This design was run with modified .lib files in place of the original ASAP7 PDK's. Gate delays, capacitances and power were changed (see the excerpt below), so these are not the results of the original ASAP7. The PDK's .lef, .gds and wire RC files are unchanged.

File: src/rtl/hazard_ctrl_pkg.sv
// Shared constants for the RV32 hazard controller: stage indices, FSM encodings, control patterns.
// No logic, so no latency; no flow control.
// Imported by hazard_ctrl and hazard_perf_cnt.
package hazard_ctrl_pkg;

  localparam int NUM_STG = 5;

  localparam int STG_PC    = 0;
  localparam int STG_IFID  = 1;
  localparam int STG_IDEX  = 2;
  localparam int STG_EXMEM = 3;
  localparam int STG_MEMWB = 4;

  localparam int HZ_STATE_WIDTH = 2;
  localparam logic [HZ_STATE_WIDTH-1:0] HZ_RUN        = 2'd0;
  localparam logic [HZ_STATE_WIDTH-1:0] HZ_WAIT       = 2'd1;
  localparam logic [HZ_STATE_WIDTH-1:0] HZ_REDIR_PEND = 2'd2;

  function automatic logic [NUM_STG-1:0] stg_bit(input int idx);
    logic [NUM_STG-1:0] v;
    v = '0;
    v[idx] = 1'b1;
    return v;
  endfunction

  // A data-bus wait freezes everything up to EXE/MEM and bubbles MEM/WB so the
  // in-flight load/store is not retired twice.
  localparam logic [NUM_STG-1:0] STALL_MEMWAIT =
    stg_bit(STG_PC) | stg_bit(STG_IFID) | stg_bit(STG_IDEX) | stg_bit(STG_EXMEM);
  localparam logic [NUM_STG-1:0] FLUSH_MEMWAIT  = stg_bit(STG_MEMWB);

  localparam logic [NUM_STG-1:0] STALL_LOAD_USE = stg_bit(STG_PC) | stg_bit(STG_IFID);
  localparam logic [NUM_STG-1:0] FLUSH_LOAD_USE = stg_bit(STG_IDEX);

  localparam logic [NUM_STG-1:0] FLUSH_BRANCH   = stg_bit(STG_IFID) | stg_bit(STG_IDEX);

  localparam logic [NUM_STG-1:0] STALL_FETCH    = stg_bit(STG_PC);
  localparam logic [NUM_STG-1:0] FLUSH_FETCH    = stg_bit(STG_IFID);

endpackage

File: src/rtl/hazard_perf_cnt.sv
// Hazard performance counters: stall cycles and redirects issued, wrapping.
// Counts visible one cycle after the incrementing event.
// No backpressure; increments are sampled every cycle.
module hazard_perf_cnt
  import hazard_ctrl_pkg::*;
#(
  parameter int CNT_WIDTH = 32
) (
  input  logic                 clk,
  input  logic                 rst_n,
  input  logic                 stall_inc_i,
  input  logic                 redir_inc_i,
  output logic [CNT_WIDTH-1:0] stall_cycles_o,
  output logic [CNT_WIDTH-1:0] flush_count_o
);

  logic [CNT_WIDTH-1:0] stall_cnt_q, stall_cnt_d;
  logic [CNT_WIDTH-1:0] redir_cnt_q, redir_cnt_d;

  always_comb begin
    stall_cnt_d = stall_cnt_q;
    redir_cnt_d = redir_cnt_q;
    if (stall_inc_i) begin
      stall_cnt_d = stall_cnt_q + 1'b1;
    end
    if (redir_inc_i) begin
      redir_cnt_d = redir_cnt_q + 1'b1;
    end
  end

  always_ff @(posedge clk or negedge rst_n) begin
    if (!rst_n) begin
      stall_cnt_q <= '0;
      redir_cnt_q <= '0;
    end else begin
      stall_cnt_q <= stall_cnt_d;
      redir_cnt_q <= redir_cnt_d;
    end
  end

  assign stall_cycles_o = stall_cnt_q;
  assign flush_count_o  = redir_cnt_q;

endmodule

File: src/rtl/hazard_ctrl.sv
// Pipeline hazard controller: per-stage stall/flush and PC redirect; counters under HAZARD_PERF_EN.
// Zero-cycle latency: controls are combinational from state and current inputs.
// Redirects arriving while frozen are held and issued once the pipeline can move.
module hazard_ctrl
  import hazard_ctrl_pkg::*;
#(
  parameter int ADDR_WIDTH = 32,
  parameter int CNT_WIDTH  = 32
) (
  input  logic                  clk,
  input  logic                  rst_n,
  input  logic                  load_use_stall_i,
  input  logic                  branch_taken_i,
  input  logic [ADDR_WIDTH-1:0] branch_target_i,
  input  logic                  if_busy_i,
  input  logic                  mem_busy_i,
  output logic [NUM_STG-1:0]    stall_o,
  output logic [NUM_STG-1:0]    flush_o,
  output logic                  redirect_o,
  output logic [ADDR_WIDTH-1:0] redirect_pc_o,
  output logic [CNT_WIDTH-1:0]  stall_cycles_o,
  output logic [CNT_WIDTH-1:0]  flush_count_o
);

  logic [HZ_STATE_WIDTH-1:0] state_q, state_d;
  logic                      pend_q, pend_d;
  logic [ADDR_WIDTH-1:0]     pend_pc_q, pend_pc_d;

  logic [NUM_STG-1:0]        stall_raw, flush_raw;
  logic                      redir_raw;
  logic [ADDR_WIDTH-1:0]     redir_pc_raw;
  logic                      run_rules;

  always_comb begin
    stall_raw    = '0;
    flush_raw    = '0;
    redir_raw    = 1'b0;
    redir_pc_raw = '0;
    state_d      = state_q;
    pend_d       = pend_q;
    pend_pc_d    = pend_pc_q;
    run_rules    = 1'b0;

    case (state_q)
      HZ_RUN: begin
        run_rules = 1'b1;
      end

      HZ_WAIT: begin
        if (mem_busy_i) begin
          stall_raw = STALL_MEMWAIT;
          flush_raw = FLUSH_MEMWAIT;
          // Only the first branch of a freeze is kept; EXE is held, so any later
          // assertion is the same branch still sitting there.
          if (!pend_q && branch_taken_i) begin
            pend_d    = 1'b1;
            pend_pc_d = branch_target_i;
          end
        end else if (pend_q) begin
          flush_raw = FLUSH_BRANCH;
          pend_d    = 1'b0;
          if (if_busy_i) begin
            stall_raw = STALL_FETCH;
            state_d   = HZ_REDIR_PEND;
          end else begin
            redir_raw    = 1'b1;
            redir_pc_raw = pend_pc_q;
            state_d      = HZ_RUN;
          end
        end else begin
          run_rules = 1'b1;
        end
      end

      HZ_REDIR_PEND: begin
        if (mem_busy_i) begin
          stall_raw = STALL_MEMWAIT;
          flush_raw = FLUSH_MEMWAIT;
        end else if (if_busy_i) begin
          stall_raw = STALL_FETCH;
          flush_raw = FLUSH_FETCH;
        end else begin
          redir_raw    = 1'b1;
          redir_pc_raw = pend_pc_q;
          state_d      = HZ_RUN;
        end
      end

      default: begin
        state_d = HZ_RUN;
        pend_d  = 1'b0;
      end
    endcase

    if (run_rules) begin
      state_d = HZ_RUN;
      if (mem_busy_i) begin
        stall_raw = STALL_MEMWAIT;
        flush_raw = FLUSH_MEMWAIT;
        state_d   = HZ_WAIT;
        if (branch_taken_i) begin
          pend_d    = 1'b1;
          pend_pc_d = branch_target_i;
        end
      end else if (branch_taken_i) begin
        // The instruction behind the branch is wrong-path, so its load-use stall is moot.
        flush_raw = FLUSH_BRANCH;
        if (if_busy_i) begin
          stall_raw = STALL_FETCH;
          pend_pc_d = branch_target_i;
          state_d   = HZ_REDIR_PEND;
        end else begin
          redir_raw    = 1'b1;
          redir_pc_raw = branch_target_i;
        end
      end else if (load_use_stall_i) begin
        stall_raw = STALL_LOAD_USE;
        flush_raw = FLUSH_LOAD_USE;
      end else if (if_busy_i) begin
        stall_raw = STALL_FETCH;
        flush_raw = FLUSH_FETCH;
      end
    end
  end

  always_ff @(posedge clk or negedge rst_n) begin
    if (!rst_n) begin
      state_q   <= HZ_RUN;
      pend_q    <= 1'b0;
      pend_pc_q <= '0;
    end else begin
      state_q   <= state_d;
      pend_q    <= pend_d;
      pend_pc_q <= pend_pc_d;
    end
  end

  // Controls are combinational, so they must be masked explicitly while in reset.
  assign stall_o       = rst_n ? stall_raw    : '0;
  assign flush_o       = rst_n ? flush_raw    : '0;
  assign redirect_o    = rst_n ? redir_raw    : 1'b0;
  assign redirect_pc_o = rst_n ? redir_pc_raw : '0;

`ifdef HAZARD_PERF_EN
  hazard_perf_cnt #(
    .CNT_WIDTH (CNT_WIDTH)
  ) u_perf (
    .clk            (clk),
    .rst_n          (rst_n),
    .stall_inc_i    (|stall_o),
    .redir_inc_i    (redirect_o),
    .stall_cycles_o (stall_cycles_o),
    .flush_count_o  (flush_count_o)
  );
`else
  assign stall_cycles_o = '0;
  assign flush_count_o  = '0;
`endif

endmodule

File: config.mk
export PLATFORM = asap7
export DESIGN_NAME = hazard_ctrl
export DESIGN_NICKNAME = d
export VERILOG_FILES = /design/src/rtl/hazard_ctrl_pkg.sv /design/src/rtl/hazard_perf_cnt.sv /design/src/rtl/hazard_ctrl.sv
export SDC_FILE = /design/constraint.sdc
export NUM_CORES = 1
export LEC_CHECK = 0
export ABC_AREA = 1
export ABC_CLOCK_PERIOD_IN_PS = 480
export BC_NLDM_LIB_FILES = /design/modified/asap7sc7p5t_AO_RVT_FF_nldm_211120.lib /design/modified/asap7sc7p5t_INVBUF_RVT_FF_nldm_220122.lib /design/modified/asap7sc7p5t_OA_RVT_FF_nldm_211120.lib /design/modified/asap7sc7p5t_SIMPLE_RVT_FF_nldm_211120.lib /design/modified/asap7sc7p5t_SEQ_RVT_FF_nldm_220123.lib
export BUFFER_PORTS_ARGS = -buffer_cell BUFx2_ASAP7_75t_R
export CAP_MARGIN = 10
export CORE_ASPECT_RATIO = 0.6
export CORE_UTILIZATION = 25
export CORNER = BC
export DETAILED_ROUTE_END_ITERATION = 16
export SKIP_CTS_REPAIR_TIMING = 1
export SKIP_LAST_GASP = 1
export SYNTH_ARGS = -nofsm -noshare
export SYNTH_HDL_FRONTEND = slang
export SYNTH_SLANG_ARGS = --single-unit
File: constraint.sdc
# times in ps, capacitances in fF
create_clock -name clk -period 480 [get_ports clk]
set_input_delay 72 -clock clk [delete_from_list [all_inputs] [get_ports clk]]
set_output_delay 72 -clock clk [all_outputs]
set_load 5 [all_outputs]
File: asap7_excerpts/config.mk
# Excerpt of asap7/config.mk
# The design's config.mk overrides what is set with ?=.
export DONT_USE_CELLS          = *x1p*_ASAP7* *xp*_ASAP7*
export DONT_USE_CELLS          += SDF* ICG*
export IO_PLACER_H             ?= M4
export IO_PLACER_V             ?= M5
export PLACE_DENSITY ?= 0.60
export MIN_ROUTING_LAYER       ?= M2
export MIN_CLK_ROUTING_LAYER   ?= M4
export MAX_ROUTING_LAYER       ?= M7
File: asap7_excerpts/tech.lef
# Excerpt of asap7/lef/asap7_tech_1x_201209.lef
LAYER M1
  TYPE ROUTING ;
  DIRECTION VERTICAL ;
  PITCH 0.036 ;
  WIDTH 0.018 ;
END M1
LAYER M2
  TYPE ROUTING ;
  DIRECTION HORIZONTAL ;
  WIDTH 0.018 ;
  PITCH 0.045 0.036 ;
END M2
LAYER M3
  TYPE ROUTING ;
  DIRECTION VERTICAL ;
  PITCH 0.036 ;
  WIDTH 0.018 ;
END M3
LAYER M4
  TYPE ROUTING ;
  DIRECTION HORIZONTAL ;
  PITCH 0.048 ;
  WIDTH 0.024 ;
END M4
LAYER M5
  TYPE ROUTING ;
  DIRECTION VERTICAL ;
  PITCH 0.048 ;
  WIDTH 0.024 ;
END M5
LAYER M6
  TYPE ROUTING ;
  DIRECTION HORIZONTAL ;
  PITCH 0.064 ;
  WIDTH 0.032 ;
END M6
LAYER M7
  TYPE ROUTING ;
  DIRECTION VERTICAL ;
  PITCH 0.064 ;
  WIDTH 0.032 ;
  TYPE ROUTING ;
  DIRECTION VERTICAL ;
END M7
# Excerpt of asap7/lef/asap7sc7p5t_28_R_1x_220121a.lef
SITE asap7sc7p5t
  CLASS CORE ;
  SIZE 0.054 BY 0.270 ;
END asap7sc7p5t
File: asap7_excerpts/setRC.tcl
# Excerpt of asap7/setRC.tcl
# kohm/um and fF/um, for estimates until the routed wires are extracted.
set_layer_rc -layer M2 -resistance 4.62311E-02 -capacitance 1.84542E-01
set_layer_rc -layer M3 -resistance 3.63251E-02 -capacitance 1.53955E-01
set_layer_rc -layer M4 -resistance 2.03083E-02 -capacitance 1.89434E-01
set_layer_rc -layer M5 -resistance 1.93005E-02 -capacitance 1.71593E-01
set_layer_rc -layer M6 -resistance 1.18619E-02 -capacitance 1.76146E-01
set_layer_rc -layer M7 -resistance 1.25311E-02 -capacitance 1.47030E-01
set_wire_rc -signal -resistance 3.23151E-02 -capacitance 1.73323E-01
set_wire_rc -clock -resistance 5.13971E-02 -capacitance 1.44549E-01
File: asap7_excerpts/modified/cells.lib
/* Modified .lib (not the original ASAP7 values) */
/* Excerpt of the modified library that the flow read. Cells: for some kinds of gate, the type with
   the most instances after synthesis (run 1). Some cells of the worst setup path after synthesis
   (run 1) are included. Some of that path's arcs have their delay table, with only the index points
   near the path's slews and loads. Of an arc's conditions, only those that set its delay on the
   path are kept. Further tables are examples, with their first few index points only. Units and
   nominal conditions, the same in each file, are given once. Everything else is left out. */
/* /design/modified/asap7sc7p5t_AO_RVT_FF_nldm_211120.lib (modified) */
library (asap7sc7p5t_AO_RVT_FF_nldm_211120) {
  delay_model : table_lookup;
  capacitive_load_unit (1,ff);
  leakage_power_unit : "1pW";
  time_unit : "1ps";
  voltage_unit : "1V";
  nom_voltage : 0.77;
  lu_table_template (delay_template_7x7_x1) {
    variable_1 : input_net_transition;
    variable_2 : total_output_net_capacitance;
  }
  cell (AO21x1_ASAP7_75t_R) {
    area : 0.08748;
    leakage_power () {
      value : 63.9718;
    }
    pin (Y) {
      direction : output;
      function : "(A1 * A2) + (B)";
      max_capacitance : 46.08;
      timing () {
        related_pin : "A1";
        timing_sense : positive_unate;
        timing_type : combinational;
        cell_rise (delay_template_7x7_x1) {
          index_1 ("5, 10");
          index_2 ("0.72, 1.44");
          values ( \
            "15.751, 18.6568", \
            "16.8726, 19.783" \
          );
        }
      }
    }
    pin (A1) {
      direction : input;
      capacitance : 0.899012;
    }
    pin (A2) {
      direction : input;
      capacitance : 0.919551;
    }
    pin (B) {
      direction : input;
      capacitance : 0.919971;
    }
  }
}
/* /design/modified/asap7sc7p5t_INVBUF_RVT_FF_nldm_220122.lib (modified) */
library (asap7sc7p5t_INVBUF_RVT_FF_nldm_211120) {
  lu_table_template (delay_template_7x7_x1) {
    variable_1 : input_net_transition;
    variable_2 : total_output_net_capacitance;
  }
  power_lut_template (power_template_7x7_x1) {
    variable_1 : input_transition_time;
    variable_2 : total_output_net_capacitance;
  }
  cell (BUFx2_ASAP7_75t_R) {
    area : 0.0729;
    leakage_power () {
      value : 56.5361;
    }
    pin (Y) {
      direction : output;
      function : "A";
      max_capacitance : 92.16;
      timing () {
        related_pin : "A";
        timing_sense : positive_unate;
        timing_type : combinational;
        cell_rise (delay_template_7x7_x1) {
          index_1 ("20, 40, 80");
          index_2 ("11.52, 23.04");
          values ( \
            "26.8758, 40.0007", \
            "30.2051, 43.3357", \
            "34.4668, 47.6774" \
          );
        }
      }
      internal_power () {
        related_pin : "A";
        rise_power (power_template_7x7_x1) {
          index_1 ("5, 10, 20");
          index_2 ("1.44, 2.88, 5.76");
          values ( \
            "0.42583, 0.445263, 0.465889", \
            "0.413084, 0.430005, 0.44964", \
            "0.402262, 0.414084, 0.424602" \
          );
        }
      }
    }
    pin (A) {
      direction : input;
      capacitance : 0.871333;
    }
  }
  cell (INVx1_ASAP7_75t_R) {
    area : 0.04374;
    leakage_power () {
      value : 20.5482;
    }
    pin (Y) {
      direction : output;
      function : "!A";
      max_capacitance : 46.08;
    }
    pin (A) {
      direction : input;
      capacitance : 0.875156;
    }
  }
  cell (INVx5_ASAP7_75t_R) {
    area : 0.10206;
    pin (Y) {
      direction : output;
      function : "!A";
      max_capacitance : 184.32;
      timing () {
        related_pin : "A";
        timing_sense : negative_unate;
        timing_type : combinational;
        cell_rise (delay_template_7x7_x1) {
          index_1 ("80, 160, 320");
          index_2 ("5.76, 11.52, 23.04");
          values ( \
            "20.578, 28.809, 41.0483", \
            "28.2526, 38.896, 55.5416", \
            "39.2045, 53.477, 75.5793" \
          );
        }
      }
    }
    pin (A) {
      direction : input;
      capacitance : 4.13238;
    }
  }
}
/* /design/modified/asap7sc7p5t_OA_RVT_FF_nldm_211120.lib (modified) */
library (asap7sc7p5t_OA_RVT_FF_nldm_211120) {
  lu_table_template (delay_template_7x7_x1) {
    variable_1 : input_net_transition;
    variable_2 : total_output_net_capacitance;
  }
  power_lut_template (power_template_7x7_x1) {
    variable_1 : input_transition_time;
    variable_2 : total_output_net_capacitance;
  }
  cell (OAI21x1_ASAP7_75t_R) {
    area : 0.11664;
    leakage_power () {
      value : 69.5967;
    }
    pin (Y) {
      direction : output;
      function : "(!A1 * !A2) + (!B)";
      max_capacitance : 46.08;
      timing () {
        related_pin : "A2";
        timing_sense : negative_unate;
        timing_type : combinational;
        cell_fall (delay_template_7x7_x1) {
          index_1 ("40, 80");
          index_2 ("1.44, 2.88");
          values ( \
            "9.28343, 12.134", \
            "11.3385, 14.9678" \
          );
        }
      }
      timing () {
        related_pin : "B";
        timing_sense : negative_unate;
        timing_type : combinational;
        when : "(!A1 * A2)";
        cell_fall (delay_template_7x7_x1) {
          index_1 ("10, 20, 40, 80");
          index_2 ("5.76, 11.52");
          values ( \
            "13.6229, 22.2563", \
            "15.8904, 24.489", \
            "20.1144, 29.1212", \
            "25.6895, 37.394" \
          );
        }
      }
      internal_power () {
        related_pin : "B";
        when : "(!A1 * A2)";
        rise_power (power_template_7x7_x1) {
          index_1 ("5, 10");
          index_2 ("0.72, 1.44, 2.88");
          values ( \
            "0.744229, 0.75862, 0.778635", \
            "0.726989, 0.735672, 0.75402" \
          );
        }
      }
    }
    pin (A1) {
      direction : input;
      capacitance : 1.80925;
    }
    pin (A2) {
      direction : input;
      capacitance : 1.57522;
    }
    pin (B) {
      direction : input;
      capacitance : 2.01318;
    }
  }
}
/* /design/modified/asap7sc7p5t_SIMPLE_RVT_FF_nldm_211120.lib (modified) */
library (asap7sc7p5t_SIMPLE_RVT_FF_nldm_250407) {
  lu_table_template (delay_template_7x7) {
    variable_1 : input_net_transition;
    variable_2 : total_output_net_capacitance;
  }
  cell (AND2x2_ASAP7_75t_R) {
    area : 0.08748;
    cell_leakage_power : 97.7868;
    leakage_power () {
      value : 97.7868;
    }
    pin (Y) {
      direction : output;
      function : "(A * B)";
      max_capacitance : 92.16;
      timing () {
        related_pin : "A";
        timing_sense : positive_unate;
        timing_type : combinational;
        cell_rise (delay_template_7x7) {
          index_1 ("5, 10");
          index_2 ("2.88, 5.76");
          values ( \
            "13.9077, 17.4151", \
            "14.6983, 18.2011" \
          );
        }
      }
    }
    pin (A) {
      direction : input;
      capacitance : 0.656011;
    }
    pin (B) {
      direction : input;
      capacitance : 0.669333;
    }
  }
  cell (NAND2x1_ASAP7_75t_R) {
    area : 0.08748;
    cell_leakage_power : 43.8137;
    leakage_power () {
      value : 43.8137;
    }
    pin (Y) {
      direction : output;
      function : "(!A) + (!B)";
      max_capacitance : 46.08;
    }
    pin (A) {
      direction : input;
      capacitance : 1.5861;
    }
    pin (B) {
      direction : input;
      capacitance : 1.58841;
    }
  }
  cell (NAND3x2_ASAP7_75t_R) {
    area : 0.2916;
    pin (Y) {
      direction : output;
      function : "(!A) + (!B) + (!C)";
      max_capacitance : 92.16;
      timing () {
        related_pin : "A";
        timing_sense : negative_unate;
        timing_type : combinational;
        cell_rise (delay_template_7x7) {
          index_1 ("10, 20, 40, 80");
          index_2 ("5.76, 11.52");
          values ( \
            "12.2113, 18.5728", \
            "14.8487, 21.2215", \
            "19.4294, 26.6663", \
            "26.074, 35.5111" \
          );
        }
      }
    }
    pin (A) {
      direction : input;
      capacitance : 4.24992;
    }
    pin (B) {
      direction : input;
      capacitance : 4.14678;
    }
    pin (C) {
      direction : input;
      capacitance : 3.84743;
    }
  }
  cell (NOR2x1_ASAP7_75t_R) {
    area : 0.08748;
    cell_leakage_power : 34.8634;
    leakage_power () {
      value : 34.8634;
    }
    pin (Y) {
      direction : output;
      function : "(!A * !B)";
      max_capacitance : 46.08;
      timing () {
        related_pin : "A";
        timing_sense : negative_unate;
        timing_type : combinational;
        cell_rise (delay_template_7x7) {
          index_1 ("5, 10, 20");
          index_2 ("0.72, 1.44");
          values ( \
            "6.17799, 7.89804", \
            "7.28769, 9.06264", \
            "8.71734, 10.8336" \
          );
        }
      }
    }
    pin (A) {
      direction : input;
      capacitance : 1.37269;
    }
    pin (B) {
      direction : input;
      capacitance : 1.39128;
    }
  }
  cell (OR4x2_ASAP7_75t_R) {
    area : 0.11664;
    cell_leakage_power : 75.7281;
    leakage_power () {
      value : 75.7281;
    }
    pin (Y) {
      direction : output;
      function : "(A) + (B) + (C) + (D)";
      max_capacitance : 92.16;
      timing () {
        related_pin : "A";
        timing_sense : positive_unate;
        timing_type : combinational;
        cell_rise (delay_template_7x7) {
          index_1 ("5, 10");
          index_2 ("1.44, 2.88, 5.76");
          values ( \
            "8.84192, 10.5385, 13.5995", \
            "10.0281, 11.7241, 14.7929" \
          );
        }
      }
    }
    pin (A) {
      direction : input;
      capacitance : 0.8409;
    }
    pin (B) {
      direction : input;
      capacitance : 0.785882;
    }
    pin (C) {
      direction : input;
      capacitance : 0.782954;
    }
    pin (D) {
      direction : input;
      capacitance : 0.806035;
    }
  }
  cell (TIEHIx1_ASAP7_75t_R) {
    area : 0.04374;
    cell_leakage_power : 1.04646;
    leakage_power () {
      value : 1.04646;
    }
    pin (H) {
      direction : output;
      function : "1";
    }
  }
}
/* /design/modified/asap7sc7p5t_SEQ_RVT_FF_nldm_220123.lib (modified) */
library (asap7sc7p5t_SEQ_RVT_FF_nldm_220123) {
  lu_table_template (delay_template_7x7) {
    variable_1 : input_net_transition;
    variable_2 : total_output_net_capacitance;
  }
  power_lut_template (passive_power_template_7x1) {
    variable_1 : input_transition_time;
  }
  cell (DFFASRHQNx1_ASAP7_75t_R) {
    area : 0.37908;
    leakage_power () {
      value : 148.723;
    }
    pin (QN) {
      direction : output;
      function : "IQN";
      max_capacitance : 46.08;
      timing () {
        related_pin : "CLK";
        timing_sense : non_unate;
        timing_type : rising_edge;
        cell_fall (delay_template_7x7) {
          index_1 ("5, 10, 20");
          index_2 ("2.88, 5.76, 11.52, 23.04");
          values ( \
            "59.3809, 71.6152, 91.3456, 126.566", \
            "61.334, 73.5646, 93.2943, 128.485", \
            "64.8959, 77.1271, 96.8534, 132.037" \
          );
        }
      }
    }
    pin (CLK) {
      direction : input;
      capacitance : 0.583656;
      internal_power () {
        when : "(!D * !RESETN * !SETN * !QN)";
        rise_power (passive_power_template_7x1) {
          index_1 ("5, 10, 20");
          values ( \
            "0.518475, 0.510973, 0.503707" \
          );
        }
      }
    }
    pin (D) {
      direction : input;
      capacitance : 0.723178;
    }
    pin (RESETN) {
      direction : input;
      capacitance : 0.931374;
    }
    pin (SETN) {
      direction : input;
      capacitance : 1.35077;
    }
    ff (IQN,IQNN) {
      clear : "!SETN";
      clocked_on : "CLK";
      next_state : "!D";
      preset : "!RESETN";
    }
  }
}
The following results are with the modified .lib, not the original.
# Use of the excerpt's cells after synthesis (run 1)
# synth_cell_usage
cell_type	count	area_um2
BUFx2	81	5.905
OAI21x1	69	8.048
INVx1	68	2.974
NAND2x1	38	3.324
DFFASRHQNx1	35	13.268
AND2x2	27	2.362
AO21x1	5	0.437
NOR2x1	2	0.175
NAND3x2	1	0.292
OR4x2	1	0.117
INVx5	1	0.102
TIEHIx1	1	0.044
other types (12)	72	7.902
all cells	401	44.950

# Worst setup path after synthesis (run 1), arc by arc
# OpenSTA, ideal clock, no wires.
# synth_path_start
path_type	flip-flop to output port
launch_clock_arrival_ps	0.0
# synth_path_arcs
cell_type	arc	edge_in_out	input_slew_ps	fanout	load_cap_fF	cell_delay_ps	t_out_ps
DFFASRHQNx1	CLK to QN	rise to fall	0.0	6	10.88	87.2	87.2
INVx5	A to Y	fall to rise	81.1	4	5.94	20.9	108.1
OAI21x1	B to Y	rise to fall	26.3	5	7.25	19.5	127.6
NAND3x2	A to Y	fall to rise	29.1	5	5.76	16.9	144.6
BUFx2	A to Y	rise to rise	24.5	10	15.73	32.4	177.0
OAI21x1	A2 to Y	rise to fall	42.6	1	2.01	10.6	187.6
OAI21x1	B to Y	fall to rise	13.9	1	0.66	4.7	192.3
AND2x2	A to Y	rise to rise	8.4	1	5.00	17.0	209.3
# synth_path_end
t_arrival_ps	209.3
t_required_ps	408.0
slack_ps	198.7

The following results are with the modified .lib, not the original.
==> results.txt, run 1 <==
- Area added between synthesis and finish: 14.3%
- Worst-case reg-to-reg path depth: 5
- The number of different library cells used by synthesis comes to 24.
- Detailed routing placed a total of around 380 µm of wire on M3.
* Pleak: around 19 nW
- For this run, the top clock speed supported by timing is 2610 MHz.
- The count of final max-slew check failures came to 0.
* Post-route M2 wirelength: 375 µm
- Cell area after synthesis: 45.0 µm²
- Syn_area_per_cell: approximately 0.11 µm²
- CTS tree: built
- approximately 150 I/O pins were placed.
- Counting the fill cells in the layout gives 859.
- The critical path runs through a total of 7 cells.
* Transition at the pin with the smallest max-transition slack: 210 ps
* Number of clock sinks: 35
* Hold Fails Final Rpt: 0
- At the end of routability-driven placement, the weighted congestion stood at 0.526.
* Ratio of cells with drive above 1 in the final layout: 34.9%
- After routing, the total negative slack on setup checks comes to 0 ps.
* Area of the placeable core: 177 µm²
- After synthesis, flip-flops and latches occupy 29.5% of the total area.
- Max incr delay on CP: 96 ps
- Starting density of the core: roughly 25%
- The worst setup path is launched from a flip-flop.
- PnR worst setup slack: roughly 96 ps
- Port buffering added 77 buffers.
- Die width: 19.3 µm
* Via density per instance: around 5.7
* Max FO, Critical Path: 32
- The floorplan has 38 rows.
- Leaving out fill and tap cells, the most frequent cell in the layout is BUFx2.
* Critical path destination: redirect_pc_o[19]
* Number of setup violations in the final report: 0
* Drt wl/cell: between 1.5 and 2 µm
- Endpoint of the worst register-to-register path: pend_pc_q[24]
- Across all layers, the routed design uses 3275 vias.
- Total power divided by cell area: 14900 nW/µm²
* Commonest non-fill, non-tap cells in the layout: 78 x BUFx2, 69 x OAI21x1, 68 x INVx1
* Number of synthesis warnings: 1
- Total global routing overflow: 0
* Worst skew pair latency: 37 ps
* Via count of the first global-routing pass: 3187
- Share of the clock period used by the worst path: roughly 80%
* Die outline area: 239 µm²
- Class of the worst hold path: input port to flip-flop
- IR Drop Worst-Case VDD: around 2.2 mV
- Tracing the worst setup path back leads to its startpoint at state_q[0].
* DRT antenna net count: 0
- Overall routed net length: 939 µm
- Crit path top cell by count: OAI21x1
- Clock H-tree levels: 2
- Among cell families on the critical path, the largest total delay comes from flip-flops.
* Residual DRC count: 0
- WP data required: 408 ps
- Setup slack at placement: 144 ps
* Max-slew headroom at the worst pin: 34.4%
- CP endpoint kind: output pin
- First-pass GRT wire length: 1500 µm
- The critical path is of the flip-flop to output pin type.
- Flop2flop setup slack: 200 ps
* Count of buffering cells on the critical path with inverters included: 3
* Post-detail-place hpwl: 701 µm
- After the first detailed-routing iteration, the DRC count stood at 81.
- Maximum number of pins on one net before global-route repair: 65
* Min Clock Period, post-route: 384 ps
* Clock edge transition at the registers on the reported setup and hold paths: 16 ps
- Clk buf depth: 2
- Synthesis produced between 400 and 500 cells.
- WL M4: 107 µm
- Synthesis inferred 35 register bits.
* Clock skew after layout: 2.06 ps
* RSZ-0062 raised after global routing: no
* Final #Nets: 536
- From bottom edge to top edge, the die measures 12.4 µm.
* Number of optimization iterations in the first detailed-route pass: 2
- Signal arrival time at the worst endpoint: 312 ps
- The flow ran to the end, and the final reports show no timing, DRC or antenna violations.
* Cts bufs inserted: 5
- Origin of the worst min-delay path: branch_target_i[18]
- Antenna Diode Count: 0
- The tree is rooted in a BUFx4.
- Crit-path slowest cell: DFFASRHQNx1
- Total GRT Usage: a little under 5%
- Launch point of the worst reg-to-reg path: state_q[1]
- Series of cell instances along the critical path: INVx5, OAI21x1, AND4x2, INVx3, OAI21x1, AND2x2, BUFx2
- Number of max-cap violations: 0
## through the flow
stage | utilization [%] | total power, mW | cells | hold slack (ps) | cell area [µm²]
5_1_grt | 29.0 | 0.785 | 575 | 37.4 | 51.4
4_1_cts | 29.0 | 0.766 | 575 | 38.3 | 51.4
6_report | 29.0 | 0.764 | 575 | 39.4 | 51.4
3_5_place_dp | 28.5 | 0.648 | 567 | 55.5 | 50.5
2_1_floorplan | - | 0.630 | 501 | 50.5 | 49.3
3_3_place_gp | 28.5 | 0.645 | 567 | 54.9 | 50.5
## cell families (layout without fill, tap and decap cells)
kind of cell / Yosys count / in the layout / synth area share [%]
AO/OA/AOI/OAI: 113 / 113 / 28.0
flip-flops: 35 / 35 / 29.5
AND/OR/NAND/NOR: 89 / 89 / 19.6
other: 2 / 102 / 0.195
buffers and inverters: 162 / 160 / 22.7
## cell usage after synthesis
master | instances | share of area [%]
AND2x2 | 27 | 5.3
INVx3 | 1 | 0.16
BUFx6f | 4 | 1.3
AND4x2 | 1 | 0.26
TIEHIx1 | 1 | 0.097
AND3x1 | 6 | 1.2
NAND3x2 | 1 | 0.65
INVx4 | 1 | 0.19
NAND2x2 | 2 | 0.65
OAI21x1 | 69 | 18
INVx2 | 2 | 0.26
INVx5 | 1 | 0.23
AO21x1 | 5 | 0.97
NAND2x1 | 38 | 7.4
TIELOx1 | 1 | 0.097
OR4x2 | 1 | 0.26
BUFx2 | 81 | 13
OA21x2 | 38 | 8.6
INVx1 | 68 | 6.6
AND2x4 | 11 | 3.6
OA221x2 | 1 | 0.52
NOR2x1 | 2 | 0.39
DFFASRHQNx1 | 35 | 30
BUFx3 | 4 | 0.78
## worst min-delay path by stage
stage | to | slack [ps] | cells past startpoint
floorplan | pend_pc_q[0] | 51 | 0
global placement | pend_pc_q[26] | 55 | 2
detailed placement | pend_pc_q[23] | 55 | 2
CTS | pend_pc_q[17] | 38 | 2
global route | pend_pc_q[20] | 37 | 2
finish | pend_pc_q[18] | 39 | 2
## routing by layer
metal / up-vias / track usage, % / part of all wire, %
M7: - / 0 / 0
M6: 0 / 0 / 0
M5: 0 / 2.19 / 8.4
M4: 102 / 2.76 / 11
M3: 214 / 8.14 / 40
M2: 1704 / 11.1 / 40
M1: 1255 / - / -
## state kept, by name, summed over array words and instances (netlist names)
register   flops
pend_pc_q     32
pend_q         1
state_q        2
## where the power goes
part / leakage [nW] / internal [mW] / total, mW / switching, mW
clock: 0.403 / 0.0755 / 0.119 / 0.0436
sequential: 3.34 / 0.237 / 0.275 / 0.0382
combinational: 15.7 / 0.177 / 0.370 / 0.193
## layout make-up
cell class	instances	area [µm²]	share of cell area (%)
multi-input cells	202	21.4	41.7
flip-flops and latches	35	13.3	25.8
tie cells	102	4.46	8.69
repair buffers	79	5.85	11.4
well taps	76	2.22	4.31
clock buffers	8	0.816	1.59
inverters	73	3.35	6.53
Note: power is estimated with default switching activity, not from simulation.
==> run 2: changes to the inputs <==
--- a/config.mk
+++ b/config.mk
@@ -5,8 +5,8 @@
 export SDC_FILE = /design/constraint.sdc
 export NUM_CORES = 1
 export LEC_CHECK = 0
-export ABC_AREA = 1
-export ABC_CLOCK_PERIOD_IN_PS = 480
+export ABC_AREA = 0
+export ABC_CLOCK_PERIOD_IN_PS = 310
 export BC_NLDM_LIB_FILES = /design/modified/asap7sc7p5t_AO_RVT_FF_nldm_211120.lib /design/modified/asap7sc7p5t_INVBUF_RVT_FF_nldm_220122.lib /design/modified/asap7sc7p5t_OA_RVT_FF_nldm_211120.lib /design/modified/asap7sc7p5t_SIMPLE_RVT_FF_nldm_211120.lib /design/modified/asap7sc7p5t_SEQ_RVT_FF_nldm_220123.lib
 export BUFFER_PORTS_ARGS = -buffer_cell BUFx2_ASAP7_75t_R
 export CAP_MARGIN = 10
==> constraint.sdc (replaced) <==
# times in ps, capacitances in fF
create_clock -name clk -period 310 [get_ports clk]
set_input_delay 46.5 -clock clk [delete_from_list [all_inputs] [get_ports clk]]
set_output_delay 46.5 -clock clk [all_outputs]
set_load 5 [all_outputs]
The following results are with the modified .lib, not the original.
==> run 2 against run 1 <==
Compared with the run above: hold slack lost 31 ps; clock-buffer cell count unchanged; setup slack got worse by 88 ps; area after synthesis decreased by 19%; design area is 16% lower; clock power increased by 53%; sequential power rose by 50%; core utilization grew 1.2 points; sequential share of layout area is 5.0 points higher; highest routed layer unchanged; routed wire length is 13% lower; critical endpoint is now redirect_pc_o[18]; clock skew is 0.59 ps higher; first-iteration DRC count is 33% lower.
==> results.txt, run 2 <==
- The flow ran to the end, and the final reports show no timing, DRC or antenna violations.
- The share of flip-flops with an asynchronous set or reset after synthesis was 100% (unchanged).
* Worst skew pair latency: 38 ps (about the same)
- Area of the placeable core: 143 µm² (-19%)
* Die outline area: 200 µm² (-16%)
* RSZ-0062 raised after global routing: no
* Starting density of the core: 25.6% (+0.25 points)
- The vertical die dimension came to 11.4 µm (-8.2%).
- Clock edge transition at the registers on the reported setup and hold paths: 15 ps (about the same)
* Clock skew after layout: 2.65 ps (+0.587 ps)
- Post-Layout Cell Count: 462 (-20%)
- The overall track demand over capacity in global routing is 4.54% (-0.32 points).
* Number of storage elements in the synthesis netlist: 35 (unchanged)
* Commonest non-fill, non-tap cell in the layout: BUFx2
- The number of design rule violations left after detail routing is 0 (unchanged).
- DRT antenna net count: 0 (unchanged)
- Area added between synthesis and finish: 17.8%
- Flip-flop count of the largest register, all copies and words added: 32 (unchanged)
* Worst-case reg-to-reg path depth: 3 (-2)
* Transition at the pin with the smallest max-transition slack: 136 ps (-74.5 ps)
- The total half-perimeter wirelength after legalization and detailed placement was 597 µm (-15%).
- Sequential fraction of the synthesis area: 36.3% (+6.8 points)
- Cell types with the highest counts after synthesis: 74 x BUFx2, 36 x OA211x2, 35 x DFFASRHQNx1
- Overall routed net length: 813 µm (-13%)
- The number of input and output port buffers inserted came to 77 (unchanged).
- Cell area after synthesis: 36.6 µm² (-19%)
- The count of mapped cells out of synthesis is 285 (-29%).
- The number of antenna diodes is 0 (unchanged).
* Commonest non-fill, non-tap cells in the layout: 78 x BUFx2, 67 x TIELOx1, 37 x OA211x2
* Clk buf depth: 2 (unchanged)
- Via count of the first global-routing pass: 2588 (-19%)
* Total global routing overflow: 0 (unchanged)
* Root buffer selected by CTS: BUFx4
* Count of final max-slew check failures: 0 (unchanged)
- Cell accounting for the most synthesized area: DFFASRHQNx1
* Post-detailed-placement cell area: 41.9 µm² (-17%)
* Routability cong.: 0.512 (-2.6%)
* Setup Total Neg Slack: 0 ps (unchanged)
- The data required time of the worst path came to 264 ps (-144 ps).
- The reported max-cap violation count is 0 (unchanged).
- Final #Nets: 431 (-20%)
- Endpoint of the worst register-to-register path: pend_pc_q[17]
- Area fraction of the dominant cell type after synthesis: 36.3% (+6.8 points)
* Min Clock Period, post-route: roughly 300 ps
- The number of endpoints with negative hold slack in the final report was 0 (unchanged).
- Yosys cell types: 24 (unchanged)
- Launch point of the worst reg-to-reg path: pend_q
- The number of optimization iterations in the first detailed-route pass is 3 (+1).
* CTS tree: built
- The number of design-rule violations left by the first detailed-router iteration came to 54 (-33%).
- The worst setup path is launched from a flip-flop.
* Class of the worst hold path: input port to async pin
* Number of setup violations in the final report: 0 (unchanged)
* Total via count in the routed design: 2773 (-15%)
* Registers with the most flip-flops: pend_pc_q x32, state_q x2, pend_q x1
- Share of the clock period used by the worst path: 97.3%
* Pleak: 15.6 nW (-20%)
- Number of ports placed on the die boundary: 145 (unchanged)
* Finished layout cell area: 43.1 µm² (-16%)
* Ranking of synthesized cells by area: DFFASRHQNx1 36%, BUFx2 15%, OA211x2 11%, AO21x2 7.8%, NAND2x1 7.4%
- The maximum VDD drop is 3.61 mV (+65%).
* Max Freq: 3310 MHz
- Signal arrival time at the worst endpoint: 255 ps (-57 ps)
- The worst slew margin relative to its limit came to 57.6% (+23 points).
* Filler Cell Count: 704 (-18%)
- The clock buffer count from CTS came to 5 (unchanged).
- Total power divided by cell area: 22900 nW/µm² (+54%)
- The critical-path maximum fanout was 23 (-28%).
* Prevailing post-synth register cell: DFFASRHQNx1
- Ratio of cells with drive above 1 in the final layout: 44.7% (+9.8 points)
* Via density per instance: 6.00 (+5.4%)
- STA classifies the critical path endpoint as an output pin.
- Library cell with the highest instance count after synthesis: BUFx2
- The wire length per cell after detailed routing was 1.76 µm (+7.8%).
- The worst setup slack for register-to-register paths is 79 ps (-121 ps).
- Critical Setup Path Class: flip-flop to output pin
- The count of warnings emitted by yosys came to 1 (unchanged).
- Maximum number of pins on one net before global-route repair: 64 (-1.5%)
- The global-route wire length before repair came to 1170 µm (-22%).
* Most flop-heavy register: pend_pc_q
- The post-synthesis area per instance was 0.128 µm² (+14%).
- Clock H-tree levels: 2 (unchanged)
* Number of clock sinks: 35 (unchanged)
- Die width: 17.6 µm (-8.8%)
* Site row count: 34 (-11%)
- The cell count after placement was 450 (-21%).
-- run 2: worst max-delay path by stage --
stage	start	end	slack (ps)	cells after the start
finish	state_q[1]	redirect_pc_o[18]	8	6
global route	state_q[1]	redirect_pc_o[21]	4	6
CTS	state_q[0]	redirect_pc_o[23]	-2	5
detailed placement	state_q[0]	redirect_pc_o[23]	42	5
global placement	state_q[0]	redirect_pc_o[20]	47	5
floorplan	state_q[1]	redirect_pc_o[13]	72	5
-- run 2: worst max-delay path, cell delays in order, from the launching register on --
cell,delay [ps]
DFFASRHQNx1,70
OA211x2,36
NAND2x2,26
BUFx6f,25
NAND2x1,7
OA211x2,20
BUFx2,16
-- run 2: final cells by class --
class | instances | area, µm² | share of cell area, %
tie | 102 | 4.46 | 10.4
clock buffer | 8 | 0.816 | 1.90
timing repair buffer | 85 | 6.49 | 15.1
inverter | 6 | 0.262 | 0.609
tap | 68 | 1.98 | 4.60
sequential | 35 | 13.3 | 30.8
multi-input combinational | 158 | 15.8 | 36.7
-- run 2: power by group --
| group | total [mW] | switching, mW | internal [mW] |
|---|---|---|---|
| Sequential | 0.412 | 0.0641 | 0.348 |
| Clock | 0.182 | 0.0655 | 0.117 |
| Combinational | 0.391 | 0.174 | 0.218 |
| Total | 0.985 | 0.303 | 0.682 |
-- run 2: logic make-up (layout without fill, tap and decap cells) --
| family | count (synthesis) | count (layout) | synth area share (%) |
|---|---|---|---|
| buffers and inverters | 91 | 99 | 20.6 |
| AOI/OAI and AO/OA | 81 | 82 | 23.8 |
| other | 2 | 102 | 0.239 |
| and+or+nand+nor | 76 | 76 | 19.1 |
| DFF | 35 | 35 | 36.3 |
-- run 2: routing by layer --
layer  global-route usage, %  routed length [µm]  part of all wire, %  vias up
M7                         0                   0                    0        -
M6                         0                   0                    0        0
M5                      2.74                  90                   11        0
M4                      3.01                  97                   12      100
M3                      7.21                 313                   38      218
M2                      9.77                 311                   38     1450
M1                         -                   -                    -     1005
-- run 2: metrics by stage --
stage | hold WS (ps) | setup slack (ps) | util, % | power [mW]
after detailed placement | 49.4 | 42.4 | 29.3 | 0.800
after global placement | 49.9 | 47.3 | 29.3 | 0.798
final | 8.00 | 8.25 | 30.2 | 0.985
after CTS | 7.55 | -1.56 | 29.9 | 0.981
after floorplan | 25.0 | 71.9 | - | 0.804
after global routing | 6.92 | 3.73 | 30.2 | 1.01
